**src/rtl/seven_seg_reader.sv**
```systemverilog
// seven_seg_reader
// Passive observer of a multiplexed, active-low seven-segment display bus.
// It recovers the hex nibble shown on each digit, which is the inverse of
// the 0-F segment encoding. The bus is filtered for stability first, and a
// one-cycle frame strobe is raised once every digit has been read back.
//
// Ports:
//   clk          system clock, rising edge
//   rst          asynchronous, active-high reset
//   sevenBit     segment pattern, active-low, bit0 = a ... bit6 = g
//   digitSel     anode select, active-low one-hot; all ones = blanked
//   value        decoded nibbles, digit i in value[4i+3:4i]
//   digitValid   bit i set when nibble i holds a legal decode
//   frameValid   one-cycle pulse once all digits have been read since the last pulse
//   patternError one-cycle pulse on an accepted illegal pattern or select
module seven_seg_reader #(
    parameter int unsigned DIGITS        = 4,
    parameter int unsigned STABLE_CYCLES = 4
) (
    input  logic                clk,
    input  logic                rst,
    input  logic [6:0]          sevenBit,
    input  logic [DIGITS-1:0]   digitSel,
    output logic [4*DIGITS-1:0] value,
    output logic [DIGITS-1:0]   digitValid,
    output logic                frameValid,
    output logic                patternError
);

    localparam int unsigned SEG_W    = 7;
    localparam int unsigned NIB_W    = 4;
    localparam int unsigned SAMPLE_W = DIGITS + SEG_W;
    localparam int unsigned VALUE_W  = NIB_W * DIGITS;
    localparam int unsigned CNT_W    = $clog2(STABLE_CYCLES + 1);

    localparam logic [CNT_W-1:0]  CNT_MAX    = CNT_W'(STABLE_CYCLES);
    localparam logic [DIGITS-1:0] ALL_DIGITS = '1;

    // Inverse segment table: returns {legal, nibble}; unknown patterns are illegal.
    function automatic logic [NIB_W:0] decodeSeg(input logic [SEG_W-1:0] seg);
        logic [NIB_W:0] res;
        res = '0;
        unique case (seg)
            7'b1000000: res = {1'b1, 4'h0};
            7'b1111001: res = {1'b1, 4'h1};
            7'b0100100: res = {1'b1, 4'h2};
            7'b0110000: res = {1'b1, 4'h3};
            7'b0011001: res = {1'b1, 4'h4};
            7'b0010010: res = {1'b1, 4'h5};
            7'b0000010: res = {1'b1, 4'h6};
            7'b1111000: res = {1'b1, 4'h7};
            7'b0000000: res = {1'b1, 4'h8};
            7'b0011000: res = {1'b1, 4'h9};
            7'b0001000: res = {1'b1, 4'hA};
            7'b0000011: res = {1'b1, 4'hB};
            7'b0100111: res = {1'b1, 4'hC};
            7'b0100001: res = {1'b1, 4'hD};
            7'b0000110: res = {1'b1, 4'hE};
            7'b0001110: res = {1'b1, 4'hF};
            default:    res = '0;
        endcase
        return res;
    endfunction

    // Registered state
    logic [SAMPLE_W-1:0] sampleReg;
    logic [CNT_W-1:0]    stableCnt;
    logic                accepted;
    logic [DIGITS-1:0]   seen;

    // Next-state values
    logic [CNT_W-1:0]    stableCntNext;
    logic                acceptedNext;
    logic [DIGITS-1:0]   seenNext;
    logic [VALUE_W-1:0]  valueNext;
    logic [DIGITS-1:0]   digitValidNext;
    logic                frameValidNext;
    logic                patternErrorNext;

    // Combinational helpers
    logic [SAMPLE_W-1:0] sampleIn;
    logic                sampleSame;
    logic                acceptC;
    logic [DIGITS-1:0]   selLow;
    logic                selOneHot;
    logic [NIB_W:0]      decoded;
    logic [VALUE_W-1:0]  nibMask;

    assign sampleIn   = {digitSel, sevenBit};
    assign sampleSame = (sampleIn == sampleReg);
    assign selLow     = ~sampleReg[SAMPLE_W-1:SEG_W];
    // Non-zero one-hot test; the all-zero (blank) case is handled separately.
    assign selOneHot  = ((selLow & (selLow - DIGITS'(1))) == '0);
    assign decoded    = decodeSeg(sampleReg[SEG_W-1:0]);

    // Nibble lane mask for the selected digit (shift form keeps indices in range)
    always_comb begin
        nibMask = '0;
        for (int unsigned i = 0; i < DIGITS; i++) begin
            if (((selLow >> i) & DIGITS'(1)) != '0) begin
                nibMask = nibMask | (VALUE_W'(4'hF) << (NIB_W * i));
            end
        end
    end

    // Stability filter, accept decision, decode and frame tracking
    always_comb begin
        stableCntNext    = stableCnt;
        acceptedNext     = accepted;
        seenNext         = seen;
        valueNext        = value;
        digitValidNext   = digitValid;
        frameValidNext   = 1'b0;
        patternErrorNext = 1'b0;
        acceptC          = 1'b0;

        if (!sampleSame) begin
            stableCntNext = '0;
            acceptedNext  = 1'b0;
        end else begin
            if (stableCnt != CNT_MAX) begin
                stableCntNext = stableCnt + CNT_W'(1);
            end
            // Fire on the edge where the count reaches the threshold, once per pattern.
            acceptC = !accepted && (stableCntNext == CNT_MAX);
            if (acceptC) begin
                acceptedNext = 1'b1;
            end
        end

        if (acceptC) begin
            if (selLow == '0) begin
                // Blanked bus: nothing to read
            end else if (!selOneHot) begin
                patternErrorNext = 1'b1;
            end else if (decoded[NIB_W]) begin
                valueNext      = (value & ~nibMask) | ({DIGITS{decoded[NIB_W-1:0]}} & nibMask);
                digitValidNext = digitValid | selLow;
                seenNext       = seen | selLow;
            end else begin
                digitValidNext   = digitValid & ~selLow;
                patternErrorNext = 1'b1;
            end
        end

        // Completed frame: strobe and restart the mask on the same edge
        if (seenNext == ALL_DIGITS) begin
            frameValidNext = 1'b1;
            seenNext       = '0;
        end
    end

    // State and output registers
    always_ff @(posedge clk or posedge rst) begin
        if (rst) begin
            sampleReg    <= '1;
            stableCnt    <= '0;
            accepted     <= 1'b0;
            seen         <= '0;
            value        <= '0;
            digitValid   <= '0;
            frameValid   <= 1'b0;
            patternError <= 1'b0;
        end else begin
            sampleReg    <= sampleIn;
            stableCnt    <= stableCntNext;
            accepted     <= acceptedNext;
            seen         <= seenNext;
            value        <= valueNext;
            digitValid   <= digitValidNext;
            frameValid   <= frameValidNext;
            patternError <= patternErrorNext;
        end
    end

endmodule

```
**config.mk**
```make
export PLATFORM = asap7
export DESIGN_NAME = seven_seg_reader
export DESIGN_NICKNAME = d
export VERILOG_FILES = /design/src/rtl/seven_seg_reader.sv
export SDC_FILE = /design/constraint.sdc
export NUM_CORES = 1
export LEC_CHECK = 0
export BUFFER_PORTS_ARGS = -buffer_cell BUFx2_ASAP7_75t_R
export CORE_MARGIN = 1
export CORE_UTILIZATION = 35
export CORNER = WC
export CTS_BUF_LIST = BUFx4_ASAP7_75t_R
export CTS_CLUSTER_DIAMETER = 8
export DETAILED_ROUTE_END_ITERATION = 7
export SLEW_MARGIN = 15
export SYNTH_ARGS = -nofsm -noshare
export SYNTH_HDL_FRONTEND = slang
export SYNTH_SLANG_ARGS = --single-unit
```
**constraint.sdc**
```tcl
# times in ps, capacitances in fF
create_clock -name clk -period 630 [get_ports clk]
set_input_delay 126 -clock clk [delete_from_list [all_inputs] [get_ports clk]]
set_output_delay 126 -clock clk [all_outputs]
set_load 2 [all_outputs]
```
==> key figures, run 1 <==
Synth
  – Post-Synthesis Cell Area: 36.3 sq um
  – Primary FF master, synth: DFFASRHQNx1
  – Seq/Total Area, Yosys: 42.9%
  – Synth Warn #: 1
  – Syn avg cell area: 0.143 sq um
  – Async S/R FF share, synth: 100%
  – Seq cells post-synth: 41
  – Mapped Cells: 254
  – Synth cell types: 36

STA
  – Setup total negative slack: 0 ps
  – # setup viols final: 0
  – Slew margin rel.: 46.1%
  – Max Freq: 1700 MHz
  – RSZ-0062 raised after global routing: no
  – Slew Limit Fails: 0
  – Setup Skew: 4.37 ps
  – Crit path time final: 589 ps
  – Tcrit/Tclk final: 93.4%
  – Worst-margin pin slew: 172 ps
  – Final hold viol count: 0

Clock network
  – Worst-path clk slew: 37 ps
  – Clk Tree Root Cell: BUFx4
  – Setup Buffers After CTS: 0
  – CTS tree: done
  – H-tree depth: 2
  – CTS Buf Count: 5
  – Total number of clock tree sinks: 41
  – CTS max path bufs: 2
  – Hold_buf cts: 0
  – # resized after CTS: 0
  – Worst-Skew Late Latency: 81 ps

Worst setup path
  – Worst-path fanout max: 8
  – FF-to-FF path depth: 7
  – CP required: 685 ps
  – Stages on the worst setup path: 7
  – WP buf/inv: 0
  – Crit path max-delay family: simple AND/OR/NAND/NOR gates
  – CP peak stage delay: 139 ps
  – CP startpoint kind: flip-flop
  – Setup CP Type: flip-flop to flip-flop
  – Origin of the worst setup path: sampleReg[2]$_DFF_PP1_
  – CP endpoint kind: flip-flop
  – Critical Path AT: 644 ps
  – Worst r2r src: sampleReg[2]$_DFF_PP1_
  – Critical path, cell by cell: XNOR2x2 > OR3x1 > NOR3x1 > NAND2x1 > OR5x1 > NOR2x1 > OA21x2
  – Slowest cell on the critical path: DFFASRHQNx1

Cells and area
  – Most common cell after layout, fill and taps aside: BUFx2
  – Finished Layout Cells: 407
  – # diodes: 0
  – P&R area growth vs syn: 17.7%
  – Share of cells above drive strength 1: 33.6%
  – Most frequent cells in the layout: BUFx2, DFFASRHQNx1, TIEHIx1
  – Layout Cell Area excl Fill: 42.7 sq um
  – # fillers: 540
  – Fin util: 42.1%
  – Final nets: 345

Floorplanning
  – Core area: 101 sq um
  – Die Wd: 12.2 um
  – Die H: 12.2 um
  – Io pins: 35
  – Die area: 148 sq um
  – Starting density of the core: 35.8%
  – Row cnt: 37

Run status
  – Outcome: finished clean

Drt
  – DR vias: 2,513
  – Number of DRC markers in iteration 0: 65
  – Router iterations before antenna repair: 3
  – Routed Wire Length: 657 um
  – Drt via density: 6.17
  – DRC viols: 0
  – Antenna Violating Nets Remaining: 0
  – Average routed wire per standard cell: 1.61 um

Power and ir drop
  – Power density of the placed cells: 2220 mW/mm^2
  – Total Power: 94.6 uW
  – Worst VDD drop: 0.000721 V
  – Leak pwr: 0.447 uW

Global route
  – Total track usage: 5.60%
  – First-pass GRT wire length: 1120 um
  – Vias in the first global route: 2,361
  – GR Overflow Total: 0
  – Largest net degree at the start of global routing: 22

Placed design
  – Cells after DPL: 399
  – Placed cell area: 41.9 sq um
  – Post-DP HPWL: 508 um
  – Gpl congestion: 0.523
  – Port Buffers: 34

Worst hold path
  – Hold depth: 1
  – Hold/Removal Path Class: input port to flip-flop
  – HP Start: sevenBit[4]

Flow run
  – # Max-Cap Violations: 0
cell usage after synthesis, drive strengths merged (2+ instances only):
cell type	instances	area share, %
AND5	4	1.3
OA31	5	3.0
AND3	7	1.7
OAI22	2	0.80
XNOR2	11	5.1
OR4	9	2.5
AND4	5	1.4
OR2	5	1.2
AO21	9	2.2
XOR2	2	0.88
BUF	16	4.6
NAND2	24	5.8
NOR2	7	1.7
OR5	7	2.3
OR3	15	3.6
INV	38	4.7
OA21	23	6.5
AND2	10	2.9
DFFASRHQN	41	43
OAI21	5	1.6
layer usage:
metal	global-route usage [%]	wire length [um]
M2	13.2	273
M3	11.3	318
M4	1.95	53
M5	0.995	11
M6	0	0
M7	0	0
worst reg2reg max path, stage delays in order, from the launching register on:
cell and delay (ps):
DFFASRHQNx1 139, XNOR2x2 75, OR3x1 57, NOR3x1 48, NAND2x1 33, OR5x1 121
NOR2x1 47, OA21x2 42
report_power, final:
| group | internal [uW] | switching [uW] |
|---|---|---|
| clock | 14.3 | 20.5 |
| sequential | 43.7 | 1.33 |
| combinational | 5.58 | 8.78 |
logic make-up after synthesis:
logic type,after synthesis,share of synthesized area (%)
AND/OR/NAND/NOR,94,24.8
buffers and inverters,54,9.25
AO/OA/AOI/OAI,50,16.6
flip-flops,41,42.9
XOR/XNOR,13,5.99
adder cells (fa/ha/maj),1,0.362
other,1,0.121
area by class of cell:
type / count / area (sq um) / area share [%]
multi-input combinational: 158 / 17.3 / 40.6
sequential: 41 / 15.5 / 36.4
timing repair buffer: 47 / 3.43 / 8.03
tap: 74 / 2.16 / 5.05
tie: 41 / 1.79 / 4.20
inverter: 38 / 1.71 / 4.00
clock buffer: 6 / 0.612 / 1.43
clock inverter: 2 / 0.131 / 0.307
stage by stage:
| stage | hold slack, ps | setup WS, ps |
|---|---|---|
| floorplan | 80.6 | 78.5 |
| global placement | 84.1 | 39.4 |
| detailed placement | 82.8 | 35.7 |
| CTS | 40.4 | 41.4 |
| global route | 38.8 | 19.8 |
| finish | 43.4 | 41.4 |
sequential cells by signal, summed over array words and instances, names as in the netlist:
signal and flops:
stableCnt 3, seen 4, patternError 1, sampleReg 11, value 16, digitValid 4, accepted 1, frameValid 1
path summary, 6_finish.rpt:
| path | end | slack, ps |
|---|---|---|
| worst max-delay path | value[10]$_DFFE_PP0P_ | 41 |
| worst min-delay path | sampleReg[4]$_DFF_PP1_ | 43 |
| worst max register to register | value[10]$_DFFE_PP0P_ | 41 |
| worst min register to register | value[1]$_DFFE_PP0P_ | 82 |
| max in group asynchronous | stableCnt[2]$_DFF_PP0_ | 389 |
| min in group asynchronous | value[0]$_DFFE_PP0P_ | 80 |
Note: power is estimated with default switching activity, not from simulation.
==> inputs of run 2 (changes only) <==
--- a/config.mk
+++ b/config.mk
@@ -12,6 +12,7 @@
 export CTS_BUF_LIST = BUFx4_ASAP7_75t_R
 export CTS_CLUSTER_DIAMETER = 8
 export DETAILED_ROUTE_END_ITERATION = 7
+export GPL_TIMING_DRIVEN = 0
 export SLEW_MARGIN = 15
 export SYNTH_ARGS = -nofsm -noshare
 export SYNTH_HDL_FRONTEND = slang
==> constraint.sdc (replaced) <==
# times in ps, capacitances in fF
create_clock -name clk -period 760 [get_ports clk]
set_input_delay 152 -clock clk [delete_from_list [all_inputs] [get_ports clk]]
set_output_delay 152 -clock clk [all_outputs]
set_load 2 [all_outputs]
==> run 2 against run 1 <==
Effect of this change:
- cell count grew 0.98%
- clock-buffer cell count down 1
- via count fell by 3.3%
- register-to-register slack improved by 110 ps
- worst hold slack gained 27 ps
- routed wire length is 2.7% lower
- largest cell class unchanged
- critical path type unchanged
- sequential cell count did not move
==> key figures, run 2 (synthesized netlist as in run 1, its figures left out) <==
Run status
  – Outcome: finished clean

Global route
  – Vias in the first global route: 2,301 (-2.5%)
  – Total track usage: 5.46% (-0.15 points)
  – Largest net degree at the start of global routing: 23 (+4.5%)
  – GR Overflow Total: 0 (unchanged)
  – First-pass GRT wire length: 1080 um (-3.2%)

Floorplanning
  – Die H: 12.2 um (unchanged)
  – Die Wd: 12.2 um (unchanged)
  – Starting density of the core: 35.8% (unchanged)
  – Io pins: 35 (unchanged)
  – Die area: 148 sq um (unchanged)
  – Core area: 101 sq um (unchanged)
  – Row cnt: 37 (unchanged)

Worst setup path
  – Critical Path AT: 658 ps (+14 ps)
  – CP startpoint kind: flip-flop
  – R2r setup slk: 156 ps (+115 ps)
  – FF-to-FF path depth: 7 (unchanged)
  – Worst r2r src: sampleReg[0]$_DFF_PP1_
  – Setup CP Type: flip-flop to flip-flop
  – R2R Path End: seen[0]$_DFF_PP0_
  – CP endpoint kind: flip-flop
  – CP required: 814 ps (+129 ps)
  – Worst-path fanout max: 10 (+2)

STA
  – RSZ-0062 raised after global routing: no
  – Setup total negative slack: 0 ps (unchanged)
  – Setup Skew: 4.84 ps (+0.469 ps)
  – # setup viols final: 0 (unchanged)
  – Slew margin rel.: 41.2% (-4.9 points)
  – Max Freq: 1660 MHz (-2.5%)
  – Worst-margin pin slew: 188 ps (+15.8 ps)
  – Final hold viol count: 0 (unchanged)
  – Tcrit/Tclk final: 79.5% (-14 points)
  – Crit path time final: 604 ps (+15.3 ps)
  – Slew Limit Fails: 0 (unchanged)

Drt
  – Number of DRC markers in iteration 0: 64 (-1.5%)
  – M4 routed wirelength: 46 um (-13%)
  – DRC viols: 0 (unchanged)
  – Drt via density: 5.91 (-4.2%)
  – Routed Wire Length: 639 um (-2.7%)
  – Router iterations before antenna repair: 3 (unchanged)
  – DR vias: 2,431 (-3.3%)
  – Routed M2 length: 271 um (-0.73%)
  – Antenna Violating Nets Remaining: 0 (unchanged)
  – Routed wl M3: 310 um (-2.5%)
  – Average routed wire per standard cell: 1.55 um (-3.7%)

Cells and area
  – Max FFs per register: 16 (unchanged)
  – Most frequent cells in the layout: DFFASRHQNx1, TIEHIx1, BUFx2
  – Multi-input logic area: 17.3 sq um (unchanged)
  – Finished Layout Cells: 411 (+0.98%)
  – Final nets: 349 (+1.2%)
  – P&R area growth vs syn: 20.4%
  – # fillers: 551 (+2.0%)
  – Top flop regs: value x16, sampleReg x11
  – Register area: 15.5 sq um (unchanged)
  – Share of cells above drive strength 1: 34.4% (+0.79 points)
  – Most flops, register: value
  – # diodes: 0 (unchanged)

Clock network
  – # resized after CTS: 0 (unchanged)
  – Hold_buf cts: 0 (unchanged)
  – Clk Tree Root Cell: BUFx4
  – Setup Buffers After CTS: 0 (unchanged)
  – H-tree depth: 2 (unchanged)
  – CTS Buf Count: 5 (unchanged)
  – Total number of clock tree sinks: 41 (unchanged)
  – Worst-path clk slew: 36 ps (about the same)
  – CTS tree: done
  – CTS max path bufs: 2 (unchanged)
  – Worst-Skew Late Latency: 81 ps (about the same)

Power and ir drop
  – Worst VDD drop: 0.000841 V (+17%)
  – Leak pwr: 0.471 uW (+5.5%)
  – Power density of the placed cells: 1780 mW/mm^2 (-19%)

Placed design
  – Gpl congestion: 0.500 (-4.4%)
  – Cells after DPL: 403 (+1.0%)
  – Port Buffers: 34 (unchanged)
  – Post-DP HPWL: 498 um (-1.9%)

Worst hold path
  – HP Start: sevenBit[2]
  – Hold depth: 1 (unchanged)
  – Hold/Removal Path Class: input port to flip-flop
  – Hold path endpoint: sampleReg[2]$_DFF_PP1_

Flow run
  – # Max-Cap Violations: 0 (unchanged)
-- run 2: critical path, stage by stage (launching register included) --
cell	delay [ps]
DFFASRHQNx1	133
BUFx2	68
AND2x2	42
OA31x2	39
AOI211x1	92
AO211x2	112
AND2x4	45
OA31x2	40
-- run 2: worst max-delay path by stage --
stage	start	endpoint	slack [ps]	cells past startpoint
2_1_floorplan	sevenBit[4]	frameValid$_DFF_PP0_	183	8
3_3_place_gp	sevenBit[4]	frameValid$_DFF_PP0_	134	9
3_5_place_dp	sevenBit[4]	frameValid$_DFF_PP0_	134	9
4_1_cts	sampleReg[0]$_DFF_PP1_	seen[1]$_DFF_PP0_	152	7
5_1_grt	sampleReg[0]$_DFF_PP1_	seen[2]$_DFF_PP0_	134	7
6_report	sampleReg[0]$_DFF_PP1_	seen[0]$_DFF_PP0_	156	7
-- run 2: metal layers --
| layer | up-vias | track usage, % | part of all wire [%] |
|---|---|---|---|
| M1 | 970 | - | - |
| M2 | 1359 | 13.0 | 42 |
| M3 | 86 | 10.8 | 49 |
| M4 | 16 | 1.79 | 7.2 |
| M5 | 0 | 1.11 | 1.7 |
| M6 | 0 | 0 | 0 |
| M7 | - | 0 | 0 |
-- run 2: final cells by class --
class                           instances  share of cell area, %
Buffer                                 16                   3.81
Clock buffer                            5                   1.17
Clock inverter                          3                  0.468
Inverter                               38                   3.94
Multi-Input combinational cell        158                   39.7
Sequential cell                        41                   35.6
Tap cell                               74                   4.94
Tie cell                               41                   4.11
Timing Repair Buffer                   35                   6.28
-- run 2: metrics by stage --
step	power [uW]	hold WS, ps	setup slack [ps]	instance area [sq um]	util (%)
floorplan	49.0	80.6	183	38.0	-
global placement	51.4	85.3	134	42.6	42.1
detailed placement	51.8	85.3	134	42.9	42.3
CTS	78.9	68.7	152	43.7	43.0
global route	81.0	65.3	134	43.7	43.0
finish	77.9	70.1	156	43.7	43.0
-- run 2: where the power goes --
| group | internal (uW) | leakage [uW] | switching [uW] |
|---|---|---|---|
| sequential | 36.2 | 0.0995 | 0.562 |
| combinational | 5.47 | 0.361 | 7.98 |
| clock | 10.5 | 0.0111 | 16.7 |
| total | 52.2 | 0.471 | 25.3 |
==> inputs of run 3 (changes only) <==
==> constraint.sdc (replaced) <==
# times in ps, capacitances in fF
create_clock -name clk -period 590 [get_ports clk]
set_input_delay 118 -clock clk [delete_from_list [all_inputs] [get_ports clk]]
set_output_delay 118 -clock clk [all_outputs]
set_load 2 [all_outputs]
==> run 3 against run 2 <==
Effect of this change:
- critical path depth rose by 1
- sequential cell count unchanged
- clock-buffer cell count is the same
- global-route usage hardly changed
- fmax up 6.6%
- design area rose by 1.0%
- clock skew down 0.11 ps
- cell count up 1.5%
- die area did not move
- total power rose by 29%
- largest cell class unchanged
- largest power group unchanged
==> key figures, run 3 (synthesized netlist as in run 1, its figures left out) <==
STA
  – Crit path time final: 566 ps (-37.5 ps)
  – Setup Skew: 4.73 ps (-0.106 ps)
  – Worst-margin pin slew: 119 ps (-68.9 ps)
  – Setup total negative slack: 0 ps (unchanged)
  – Tcrit/Tclk final: 96.0% (+17 points)
  – # setup viols final: 0 (unchanged)
  – Slew Limit Fails: 0 (unchanged)
  – Slew margin rel.: 62.7% (+22 points)
  – RSZ-0062 raised after global routing: no
  – Final hold viol count: 0 (unchanged)
  – Max Freq: 1770 MHz (+6.6%)

Drt
  – DR vias: 2,492 (+2.5%)
  – Average routed wire per standard cell: 1.55 um (-0.36%)
  – Router iterations before antenna repair: 3 (unchanged)
  – Number of DRC markers in iteration 0: 54 (-16%)
  – Drt via density: 5.98 (+1.0%)
  – DRC viols: 0 (unchanged)
  – Routed Wire Length: 646 um (+1.1%)
  – Antenna Violating Nets Remaining: 0 (unchanged)

Cells and area
  – Top flop regs: value x16, sampleReg x11
  – Register area: 15.5 sq um (unchanged)
  – # diodes: 0 (unchanged)
  – P&R area growth vs syn: 21.6%
  – Most common cell after layout, fill and taps aside: BUFx2
  – Multi-input logic area: 17.3 sq um (unchanged)
  – Most flops, register: value
  – Share of cells above drive strength 1: 35.6% (+1.1 points)
  – # fillers: 555 (+0.73%)
  – Most frequent cells in the layout: BUFx2, DFFASRHQNx1, TIEHIx1
  – Layout Cell Area excl Fill: 44.1 sq um (+1.0%)
  – Final nets: 355 (+1.7%)
  – Fin util: 43.5% (+0.45 points)
  – Max FFs per register: 16 (unchanged)

Worst hold path
  – Hold path endpoint: sampleReg[2]$_DFF_PP1_
  – Hold depth: 1 (unchanged)
  – HP Start: sevenBit[2]
  – Hold/Removal Path Class: input port to flip-flop

Worst setup path
  – Slowest cell on the critical path: DFFASRHQNx1
  – Worst-path fanout max: 9 (-1)
  – Setup CP Type: flip-flop to flip-flop
  – R2R Path End: frameValid$_DFF_PP0_
  – CP required: 644 ps (-169 ps)
  – CP peak stage delay: 127 ps (-7 ps)
  – Critical path, cell by cell: XNOR2x1 > OR4x1 > OR2x2 > OR5x1 > AO21x1 > BUFx6f > NAND2x1 > AND4x2
  – Worst r2r src: sampleReg[0]$_DFF_PP1_
  – Origin of the worst setup path: sampleReg[0]$_DFF_PP1_
  – CP startpoint kind: flip-flop
  – Critical Path AT: 621 ps (-37 ps)
  – FF-to-FF path depth: 8 (+1)
  – R2r setup slk: 24 ps (-132 ps)
  – CP endpoint kind: flip-flop

Clock network
  – CTS Buf Count: 5 (unchanged)
  – Worst-Skew Late Latency: 81 ps (about the same)
  – Hold_buf cts: 0 (unchanged)
  – Clk Tree Root Cell: BUFx4
  – Worst-path clk slew: 37 ps (about the same)
  – Total number of clock tree sinks: 41 (unchanged)
  – H-tree depth: 2 (unchanged)
  – CTS max path bufs: 2 (unchanged)
  – CTS tree: done

Placed design
  – Post-DP HPWL: 498 um (unchanged)
  – Port Buffers: 34 (unchanged)
  – Gpl congestion: 0.500 (unchanged)
  – Placed cell area: 42.9 sq um (unchanged)

Run status
  – Outcome: finished clean

Floorplanning
  – Die area: 148 sq um (unchanged)
  – Core area: 101 sq um (unchanged)
  – Io pins: 35 (unchanged)
  – Starting density of the core: 35.8% (unchanged)
  – Die Wd: 12.2 um (unchanged)
  – Row cnt: 37 (unchanged)
  – Die H: 12.2 um (unchanged)

Global route
  – GR Overflow Total: 0 (unchanged)
  – Vias in the first global route: 2,333 (+1.4%)
  – First-pass GRT wire length: 1090 um (+0.55%)
  – Largest net degree at the start of global routing: 23 (unchanged)
  – Total track usage: 5.49% (+0.033 points)

Flow run
  – # Max-Cap Violations: 0 (unchanged)

Power and ir drop
  – Power share of the sequential group: 47.0% (-0.3 points)
  – Power density of the placed cells: 2290 mW/mm^2 (+28%)
  – Leak pwr: 0.479 uW (+1.7%)
  – Sw Share: 32.6% (+0.12 points)
  – Clock share of power: 34.9% (about the same)
  – P_int: 67.5 uW (+29%)
  – Worst VDD drop: 0.00109 V (+29%)
  – Psw: 32.8 uW (+30%)
  – Gate power share: 18.1% (+0.4 points)
## run 3: through the flow
stage	hold WS (ps)	setup slack, ps	std cells	power [uW]
CTS	34.7	14.0	415	102
global placement	85.3	-9.18	402	66.1
detailed placement	85.3	-9.26	403	66.6
global route	31.3	6.96	417	105
finish	36.1	23.6	417	101
floorplan	80.6	41.6	294	63.0
## run 3: how the worst max path moves through the flow
| stage | slack [ps] | cells after the start | to |
|---|---|---|---|
| 2_1_floorplan | 42 | 7 | seen[1]$_DFF_PP0_ |
| 5_1_grt | 7 | 8 | frameValid$_DFF_PP0_ |
| 6_report | 24 | 8 | frameValid$_DFF_PP0_ |
| 4_1_cts | 14 | 8 | frameValid$_DFF_PP0_ |
| 3_3_place_gp | -9 | 7 | seen[2]$_DFF_PP0_ |
| 3_5_place_dp | -9 | 7 | seen[1]$_DFF_PP0_ |
## run 3: per-layer routing
metal,wire (um),part of all wire (%),up-vias,track usage (%)
M1,-,-,982,-
M2,261,40,1388,12.9
M3,318,49,106,11.0
M5,11,1.7,0,1.11
M6,0,0,0,0
M4,55,8.5,16,1.79
M7,0,0,-,0
## run 3: final cells by class
cell class	count	area share, %
Buffer	16	3.77
Timing Repair Buffer	41	7.24
Clock inverter	3	0.463
Multi-Input combinational cell	158	39.3
Sequential cell	41	35.2
Clock buffer	5	1.16
Inverter	38	3.90
Tap cell	74	4.89
Tie cell	41	4.07
## run 3: what timing repair did
action,4_1_cts,5_1_grt
setup endpoints to repair,5,1
setup buffers,4,2
hold endpoints to repair,0,0
pin swaps,1,0
gates resized for setup,0,0
## run 3: worst max-delay path, delay by kind of cell, from the launching register on
kind	cells	cell delay, ps
flip-flops	1	127
XOR/XNOR	1	45
buffers and inverters	1	35
AO/OA/AOI/OAI	1	47
AND/OR/NAND/NOR	5	283
## run 3: power groups by stage
stage | logic (uW) | registers, uW | clock network [uW]
after floorplan | 14.1 | 48.9 | 0
after global placement | 17.1 | 49.0 | 0
after detailed placement | 17.7 | 48.9 | 0
after CTS | 18.0 | 47.5 | 36.3
after global routing | 19.3 | 47.4 | 38.0
final | 18.2 | 47.4 | 35.2
